--- src/rtl/qfmt_pkg.sv ---
// Shared constants and helpers for the fixed-point SM/TC conversion blocks.
package qfmt_pkg;

    // Per-transaction operation select
    localparam logic [1:0] QM_SM2TC = 2'b00;
    localparam logic [1:0] QM_TC2SM = 2'b01;
    localparam logic [1:0] QM_NEGSM = 2'b10;
    localparam logic [1:0] QM_NEGTC = 2'b11;

    // Widest word the helper below can inspect
    localparam int QF_MAXW = 128;

    // True when the low n bits of a hold the most negative n-bit TC value (10..0).
    // Callers zero-extend their word to QF_MAXW.
    function automatic logic is_most_neg(input logic [QF_MAXW-1:0] a, input int n);
        return a == (QF_MAXW'(1) << (n - 1));
    endfunction

endpackage

--- src/rtl/qpipe_stage.sv ---
// Generic valid/ready register slice: loads whenever empty or drained downstream.
module qpipe_stage #(
    parameter int DW = 8
) (
    input  logic          clk,
    input  logic          rst,
    input  logic          in_valid,
    input  logic [DW-1:0] in_data,
    input  logic          ready_out,
    output logic          en,
    output logic          valid,
    output logic [DW-1:0] data
);

    assign en = !valid || ready_out;

    // Capture the upstream word when the slot is free; hold it while stalled
    always_ff @(posedge clk) begin
        if (rst) begin
            valid <= 1'b0;
            data  <= '0;
        end else if (en) begin
            valid <= in_valid;
            if (in_valid)
                data <= in_data;
        end
    end

endmodule

--- src/rtl/qtwos_conv_pipe.sv ---
// Two-stage streaming sign/magnitude <-> two's-complement converter with
// saturation. S1 decodes into an operand plus carry-in; S2 adds, then packs
// and saturates. The binary point is never moved.
module qtwos_conv_pipe
    import qfmt_pkg::*;
#(
    parameter int Q     = 15,
    parameter int N     = 32,
    parameter int W     = 64,
    parameter int TAG_W = 4
) (
    input  logic             i_clk,
    input  logic             i_rst,
    input  logic             i_valid,
    output logic             o_ready,
    input  logic [1:0]       i_mode,
    input  logic [N-1:0]     i_a,
    input  logic [TAG_W-1:0] i_tag,
    output logic             o_valid,
    input  logic             i_ready,
    output logic [W-1:0]     o_b,
    output logic             o_ovf,
    output logic [TAG_W-1:0] o_tag
);

    localparam int WM1 = W - 1;
    localparam int S1W = 1 + W + 1 + 1 + 2 + TAG_W;
    localparam int S2W = W + 1 + TAG_W;

    if (W < N) begin : g_bad_width
        $error("qtwos_conv_pipe: W must be >= N");
    end
    if (N > QF_MAXW || W > QF_MAXW) begin : g_bad_max
        $error("qtwos_conv_pipe: width exceeds QF_MAXW");
    end
    if (Q >= N) begin : g_bad_q
        $error("qtwos_conv_pipe: Q must leave room for the sign bit");
    end

    // ---------------- S1 decode ----------------
    logic           s_in;
    logic [W-1:0]   ax;      // TC operand sign-extended
    logic [W-1:0]   mx;      // SM magnitude zero-extended
    logic           min_w;   // most-negative input that W cannot negate
    logic           d_sign, d_inc, d_sat;
    logic [W-1:0]   d_opnd;

    assign s_in  = i_a[N-1];
    assign ax    = W'($signed(i_a));
    assign mx    = W'(i_a[N-2:0]);
    assign min_w = (W == N) && is_most_neg(QF_MAXW'(i_a), N);

    // Negation is split as invert-now, add-carry-next-stage
    always_comb begin
        d_sign = s_in;
        d_opnd = ax;
        d_inc  = 1'b0;
        d_sat  = 1'b0;
        case (i_mode)
            QM_SM2TC: begin
                d_opnd = s_in ? ~mx : mx;
                d_inc  = s_in;
            end
            QM_TC2SM: begin
                d_opnd = s_in ? ~ax : ax;
                d_inc  = s_in;
                d_sat  = min_w;
            end
            QM_NEGSM: begin
                d_sign = ~s_in;
                d_opnd = mx;
            end
            default: begin
                d_opnd = ~ax;
                d_inc  = 1'b1;
                d_sat  = min_w;
            end
        endcase
    end

    logic           s1_en, s1_valid, s2_en, s2_valid;
    logic [S1W-1:0] s1_data;
    logic [S2W-1:0] s2_data;

    qpipe_stage #(.DW(S1W)) u_s1 (
        .clk       (i_clk),
        .rst       (i_rst),
        .in_valid  (i_valid),
        .in_data   ({d_sign, d_opnd, d_inc, d_sat, i_mode, i_tag}),
        .ready_out (s2_en),
        .en        (s1_en),
        .valid     (s1_valid),
        .data      (s1_data)
    );

    assign o_ready = s1_en;

    // ---------------- S2 add / pack / saturate ----------------
    logic             r_sign, r_inc, r_sat;
    logic [W-1:0]     r_opnd, sum, r_b;
    logic [1:0]       r_mode;
    logic [TAG_W-1:0] r_tag;
    logic             r_ovf;

    assign {r_sign, r_opnd, r_inc, r_sat, r_mode, r_tag} = s1_data;
    assign sum = r_opnd + W'(r_inc);

    // Final result selection; sat only ever arises for TC2SM/NEGTC at W==N
    always_comb begin
        r_b   = sum;
        r_ovf = 1'b0;
        case (r_mode)
            QM_SM2TC: r_b = sum;
            QM_TC2SM: begin
                r_b   = r_sat ? '1 : {r_sign, sum[W-2:0]};
                r_ovf = r_sat;
            end
            QM_NEGSM: r_b = (r_opnd[W-2:0] == '0) ? '0 : {r_sign, r_opnd[W-2:0]};
            default: begin
                r_b   = r_sat ? {1'b0, {WM1{1'b1}}} : sum;
                r_ovf = r_sat;
            end
        endcase
    end

    qpipe_stage #(.DW(S2W)) u_s2 (
        .clk       (i_clk),
        .rst       (i_rst),
        .in_valid  (s1_valid),
        .in_data   ({r_b, r_ovf, r_tag}),
        .ready_out (i_ready),
        .en        (s2_en),
        .valid     (s2_valid),
        .data      (s2_data)
    );

    assign o_valid               = s2_valid;
    assign {o_b, o_ovf, o_tag}   = s2_data;

endmodule
--- config.mk ---
export PLATFORM = asap7
export DESIGN_NAME = qtwos_conv_pipe
export DESIGN_NICKNAME = d
export VERILOG_FILES = /design/src/rtl/qfmt_pkg.sv /design/src/rtl/qpipe_stage.sv /design/src/rtl/qtwos_conv_pipe.sv
export SDC_FILE = /design/constraint.sdc
export NUM_CORES = 1
export LEC_CHECK = 0
export BUFFER_PORTS_ARGS = -buffer_cell BUFx4_ASAP7_75t_R
export CAP_MARGIN = 10
export CORE_MARGIN = 0.5
export CORE_UTILIZATION = 38
export CORNER = TC
export CTS_CLUSTER_SIZE = 14
export DETAILED_ROUTE_END_ITERATION = 10
export GPL_TIMING_DRIVEN = 0
export PLACE_DENSITY = 0.64
export SLEW_MARGIN = 10
export SYNTH_ARGS = -nofsm -noshare
export SYNTH_HDL_FRONTEND = slang
export SYNTH_HIERARCHICAL = 1
export SYNTH_MINIMUM_KEEP_SIZE = 0
export SYNTH_SLANG_ARGS = --single-unit
--- constraint.sdc ---
# times in ps, capacitances in fF
create_clock -name i_clk -period 400 [get_ports i_clk]
set_input_delay 60 -clock i_clk [delete_from_list [all_inputs] [get_ports i_clk]]
set_output_delay 60 -clock i_clk [all_outputs]
set_load 2 [all_outputs]
# == Yosys cells after proc, flatten, opt, wreduce, memory -nomap -nowiden ==
# Cells that the tools add are included.
# W data, S select, Z words.
# op_classes
reduce_logical,9
bitwise,3
n_mux,7
n_eq_ne,4
add_sub_neg,1
# op_table
cell,count
$mux W64,3
$pmux W64 S3,1
$pmux W64 S2,1
$add A64 B1 Y64,1
$not A31 Y64,1
$not A64 Y64,1
$logic_not A63 Y1,1
$eq A2 B1 Y1 const B,2
$eq A2 B2 Y1 const B,2
$reduce_and A2 Y1,2
$logic_not A1 Y1,2
$logic_not A2 Y1,1
$logic_or A1 B1 Y1,2
$pmux W1 S2,1
$reduce_or A2 Y1,1
$mux W1,1
$not A1 Y1,1
# word_totals
wordCells,28
ff_bits,142
in_bits,42
output_inout_bits,71

# == Longest topological paths before layout ==
# Gate-level depths: netlist of the first run.
# logic_depth
depth_word,4
mapped_depth,9
depth_no_buf,9

# == Modules after synthesis ==
# The synthesis of the first run kept the hierarchy.
# modules_own_cells
module,area_each_um2,instances,cells_each
qtwos_conv_pipe,44.863,1,419
qpipe_stage (u_s1),43.055,1,324
qpipe_stage (u_s2),40.357,1,307

# == Least setup slack after synthesis of the first run ==
# No wires, ideal clock.
# synth_path
kind,register to register
startpoint,reg u_s1.data[16]
endpoint,reg u_s2.data[51]
synth_period_minus_slack_ps,362.6
setup_ps,20.1
path_stages_with_launch,10
arrival_time_ps,342.5
required_ps,379.9
n_path_buf,1
path_slack_ps,37.4
path_cell_list,DFFHQNx1 -> INVx1 -> AND5x2 -> AND4x2 -> BUFx6f -> AND5x1 -> AND4x1 -> XNOR2x2 -> NAND2x2 -> OA211x2
# synth_via
elab_chain_cells,3
word_cells_on_any_way,4
classes_between,1 x add/sub; 2 x mux; 1 x reduce/logical
# synth_rtl
item,line,rtl
start: declaration,qpipe_stage.sv:12,output logic [DW-1:0] data
start signal: assignment,qpipe_stage.sv:25,data <= in_data;
"parallel branches: the longest is 2 deep, another holds $add A64 B1 Y64",-,
$pmux W64 S2 (*),qtwos_conv_pipe.sv:112,case (r_mode)
via r_b[46],qtwos_conv_pipe.sv:100,"logic [W-1:0] r_opnd, sum, r_b;"
end signal: assignment,qpipe_stage.sv:25,
end: declaration,qpipe_stage.sv:12,
# Mark *: on every way through the listed nets, which the timed path passes.
# A chain may end at the register's enable or synchronous reset.

# == Worst setup path in the final report of the first run ==
# layout_path
startpoint,reg u_s1.data[23]
endpoint,reg u_s2.data[64]
# The elaborated chain is that of the path after synthesis.

==> flow_metrics.tcl, run 1 <==
set metrics [dict create \
    fill_cells 1753 \
    hp-class "in -> reg" \
    yosys.area_share.simple 0.289 \
    rows 67 \
    core_area_sq_um 331 \
    area_growth_syn_to_layout_pct 17.3 \
    io_pins 113 \
    insertion_delay_ps 87 \
    die_w_um 19.4 \
    final_cell_mix "NAND2x1 (177), INVx1 (168), OA211x2 (147), DFFHQNx1 (144), BUFx4 (113)" \
    gr-total-overflow 0 \
    wl_m4_um 277 \
    vdd_drop_max_uv 3090 \
    yosys_register_bits 144 \
    rsz0062_at_grt "no" \
    synth_area_per_cell_sq_um 0.122 \
    path_class "reg -> reg" \
    syn_inst 1050 \
    gp_congestion 0.672 \
    tritoncts "built" \
    synth_compound_area_frac 0.187 \
    drc_errors 0 \
    synth_xor_area_frac 0.0830 \
    setup_slack_ps 1.01 \
    p_leak_uw 0.135 \
    seq_area_frac_synth 0.327 \
    max_freq_mhz 2510 \
    clock_skew_ps 7.30 \
    drtIter0Drc 282 \
    slew_viol_final 0 \
    cellPowerDensity_nw_per_um2 7960 \
    cts_buffer_depth 2 \
    outcome "finished clean" \
    finalSetupViolations 0 \
    register_area_sq_um 42.0 \
    postSynth.asyncResetShare 0 \
    finalCritPeriodShare 0.997 \
    tightest_slew_ps 204 \
    maxCapViolCount 0 \
    drive_above_1_share 0.415 \
    ctsHtreeMaxLevel 4 \
    nNetsFinal 1226 \
    grt_max_degree 34 \
    drt-vias-per-instance 7.38 \
    ant_nets 0 \
    multi_input_area_sq_um 71.7 \
    setup_tns_ps 0 \
    initial_core_util 0.387 \
    clk_pin_slew_worst_paths_ps 16 \
    portBuffers 112 \
    dieArea_sq_um 375 \
    wire_per_inst_um 2.28 \
    dp_hpwl_um 2300 \
    crit_fanout 9 \
    die_h_um 19.4 \
    worstSetupEndpointType "flop" \
    routed-wl-m3_um 1370 \
    synth_area_sq_um 128 \
    synth_nets 1092 \
    drtPass1Iterations 4 \
    grt_pass1_vias 8763 \
    wl_m2_um 1310 \
    netlist-cell-type-count 39 \
    routed_wl_um 3030 \
    final_common_cell "NAND2x1" \
    cp.required_ps 472 \
    cts.sinks 144 \
    cp.arrival_ps 471 \
    synth_comb_area_leader "simple AND/OR/NAND/NOR gates" \
    grt_pass1_wl_um 4640 \
    dpl_worst_slack_ps 7.56 \
    maxSlewHeadroom 0.362 \
    finalHoldViolCount 0 \
    fin_crit_ps 399 \
    numCtsBuffers 17 \
    start_kind "flop" \
    cts-root-buf "BUFx4" \
    grt_util_all_layers 0.100 \
    diodes 0 \
    ys_warn_count 34 \
    vias 9823 \
    synth_ff_type "DFFHQNx1" \
    synth_fa_ha_area_frac 0 \
]
==> worst paths after layout <==
check,start,end,slack (ps),cells past startpoint
worst min-delay path,i_rst,u_s2/valid,7,3
worst max-delay path,u_s1/data[23],u_s2/data[64],1,9
worst min register to register,u_s1/data[1],u_s2/data[1],74,2
worst max register to register,u_s1/data[23],u_s2/data[64],1,9
==> critical path, cell delays in order (launching register included) <==
cell	delay, ps
DFFHQNx1	56
INVx1	34
AND4x2	57
AND4x1	48
AND3x1	41
AND5x1	51
OA211x2	29
OR3x1	19
AND3x1	25
OA21x2	21
==> Yosys cell counts (7+ instances only) <==
master    instances  area, sq um
AND2x2           23         2.01
AO21x1           19         1.66
NAND2x1         177         15.5
BUFx2            38         2.77
OR3x1             9        0.787
OA211x2         147         17.1
AND4x2           17         1.98
XNOR2x2          60         9.62
DFFHQNx1        144         42.0
AND5x1           21         2.45
AND4x1           45         4.59
AND3x1           50         4.37
OR5x1             7        0.816
OA21x2           10         1.02
NOR2x1           12         1.05
OR4x1            10         1.02
AOI21x1          13         1.52
INVx1           174         7.61
BUFx6f           22         3.21
OAI21x1          11         1.28
==> cells by family after synthesis <==
kind of cell              after synthesis
and+or+nand+nor                       388
AOI/OAI and AO/OA                     209
DFF                                   144
buffers and inverters                 242
xor gates and xnor gates               66
other                                   1
==> where the power goes <==
group          switching, uW  total (uW)  leakage, uW  internal (uW)
Clock                    201         436      0.00792            236
Combinational            131         270       0.0950            138
Sequential              24.0         491       0.0325            467
Total                    356        1200        0.135            841
==> sequential cells by signal (all words and copies together), names as in the netlist <==
signal,cells
u_s2/valid,1
u_s1/data,73
u_s1/valid,1
u_s2/data,69
==> routing by layer <==
metal / GRT usage / share of wire
M2: 0.255 / 0.43
M3: 0.186 / 0.45
M4: 0.0241 / 0.091
M5: 0.0239 / 0.023
M6: 0 / 0.00033
M7: 0 / 0
==> timing repair <==
action                                  4_1_cts  5_1_grt
endpoints found under the hold margin         2        0
endpoints found under the setup margin        0        2
gates resized for setup                       0        6
setup buffers                                 0        1
hold buffers                                  2        0
==> stage by stage <==
stage	cells	util	hold slack (ps)	power, uW	area, sq um
after floorplan	1050	-	54.7	704	128
after global placement	1296	0.434	79.5	772	144
after detailed placement	1296	0.434	79.7	773	144
after CTS	1330	0.454	2.55	1200	150
after global routing	1331	0.454	1.44	1230	150
final	1331	0.454	6.62	1200	150
==> area by class of cell <==
cell class / count / area share
multi-input cells: 663 / 0.476
flip-flops and latches: 144 / 0.279
repair buffers: 115 / 0.0775
inverters: 174 / 0.0512
plain buffers: 68 / 0.0463
clock buffers: 20 / 0.0274
well taps: 134 / 0.0260
clock inverters: 12 / 0.0160
tie cells: 1 / 0.000291
Note: power is estimated with default switching activity, not from simulation.
==> run 2, diff against run 1 <==
Settings changed: PLACE_DENSITY 0.64 to default, PLACE_DENSITY_LB_ADDON from default to 0.08.
==> flow_metrics.tcl, run 2 (synthesized netlist as in run 1, its figures left out) <==
set metrics [dict create \
    cp.arrival_ps 463 \
    hp-class "in -> reg" \
    worstSetupEndpointType "flop" \
    grt_pass1_wl_um 4820 \
    outcome "finished clean" \
    slew_viol_final 0 \
    drt-vias-per-instance 7.36 \
    cellPowerDensity_nw_per_um2 8090 \
    worst_hold_slack_ps 6.49 \
    tightest_slew_ps 215 \
    grt_pass1_vias 8819 \
    final_area_sq_um 151 \
    maxSlewHeadroom 0.329 \
    crit_fanout 10 \
    p_leak_uw 0.137 \
    start_kind "flop" \
    finalCritPeriodShare 0.974 \
    dieArea_sq_um 375 \
    grt_max_degree 34 \
    maxCapViolCount 0 \
    largest_reg_flops 73 \
    portBuffers 112 \
    wire_per_inst_um 2.41 \
    clock_skew_ps 7.25 \
    drive_above_1_share 0.421 \
    grt_util_all_layers 0.105 \
    core_area_sq_um 331 \
    top_regs "u_s1/data (73), u_s2/data (69)" \
    diodes 0 \
    numCtsBuffers 17 \
    rows 67 \
    largest_register "u_s1/data" \
    ant_nets 0 \
    final_cell_mix "NAND2x1 (177), INVx1 (162), OA211x2 (147), DFFHQNx1 (144), BUFx4 (113)" \
    clk_pin_slew_worst_paths_ps 18 \
    rsz0062_at_grt "no" \
    area_growth_syn_to_layout_pct 18.0 \
    drc_errors 0 \
    cts.sinks 144 \
    wl_m4_um 241 \
    finalHoldViolCount 0 \
    io_pins 113 \
    gp_congestion 0.621 \
    vdd_drop_max_uv 3470 \
    max_freq_mhz 2570 \
    tritoncts "built" \
    finalSetupViolations 0 \
    initial_core_util 0.387 \
    cp.required_ps 473 \
    drtPass1Iterations 4 \
    cts-root-buf "BUFx4" \
    final_common_cell "NAND2x1" \
    cts_buffer_depth 2 \
    die_w_um 19.4 \
    die_h_um 19.4 \
    routed-wl-m3_um 1490 \
    fin_crit_ps 389 \
    wl_m2_um 1430 \
    dpl_cell_area_sq_um 144 \
    nNetsFinal 1228 \
    vias 9808 \
    insertion_delay_ps 89 \
    path_class "reg -> reg" \
    dp_hpwl_um 2400 \
    ctsHtreeMaxLevel 4 \
    gr-total-overflow 0 \
    drtIter0Drc 281 \
    routed_wl_um 3210 \
    setup_tns_ps 0 \
]
-- run 2: routing by layer --
metal | share of wire | track usage
M2 | 0.45 | 0.273
M3 | 0.46 | 0.198
M4 | 0.075 | 0.0249
M5 | 0.016 | 0.0175
M6 | 0 | 0
M7 | 0 | 0
-- run 2: layout make-up --
cell class | instances | area, sq um
plain buffers | 68 | 6.97
clock buffers | 20 | 4.32
clock inverters | 12 | 2.76
fillers | 1773 | 180
inverters | 174 | 7.79
multi-input cells | 663 | 71.7
flip-flops and latches | 144 | 42.0
well taps | 134 | 3.91
tie cells | 1 | 0.0437
repair buffers | 117 | 11.9
-- run 2: path summary, 6_finish.rpt --
kind	start	endpoint	slack, ps	depth (start not counted)
worst min-delay path	i_rst	u_s2/valid	6	3
worst max-delay path	u_s1/data[16]	u_s2/data[51]	11	9
worst min register to register	u_s1/data[3]	u_s2/data[3]	76	2
worst max register to register	u_s1/data[16]	u_s2/data[51]	11	9
-- run 2: worst max-delay path: stages, from the launching register on --
cell	delay [ps]
DFFHQNx1	63
INVx2	24
AND5x2	50
AND4x2	48
BUFx6f	26
AND5x1	43
AND4x1	39
XNOR2x2	42
NAND2x2	10
OA211x2	28
-- run 2: metrics by stage --
stage | total power, uW | utilization | std cells | worst slack [ps]
floorplan | 704 | - | 1050 | 37.4
CTS | 1230 | 0.455 | 1330 | 3.84
global placement | 775 | 0.434 | 1296 | 3.23
finish | 1220 | 0.457 | 1333 | 10.6
global route | 1260 | 0.457 | 1333 | 2.89
detailed placement | 775 | 0.434 | 1296 | 5.31
-- run 2: power by group --
group          internal [uW]  switching (uW)  total (uW)
Clock                    251             211         463
Sequential               466            24.2         490
Combinational            139             133         271
Total                    856             368        1220
-- run 2: repair_timing --
item	4_1_cts	5_1_grt
gates resized for setup	0	12
hold buffers	2	0
setup endpoints to repair	0	2
hold endpoints to repair	2	0
setup buffers	0	3
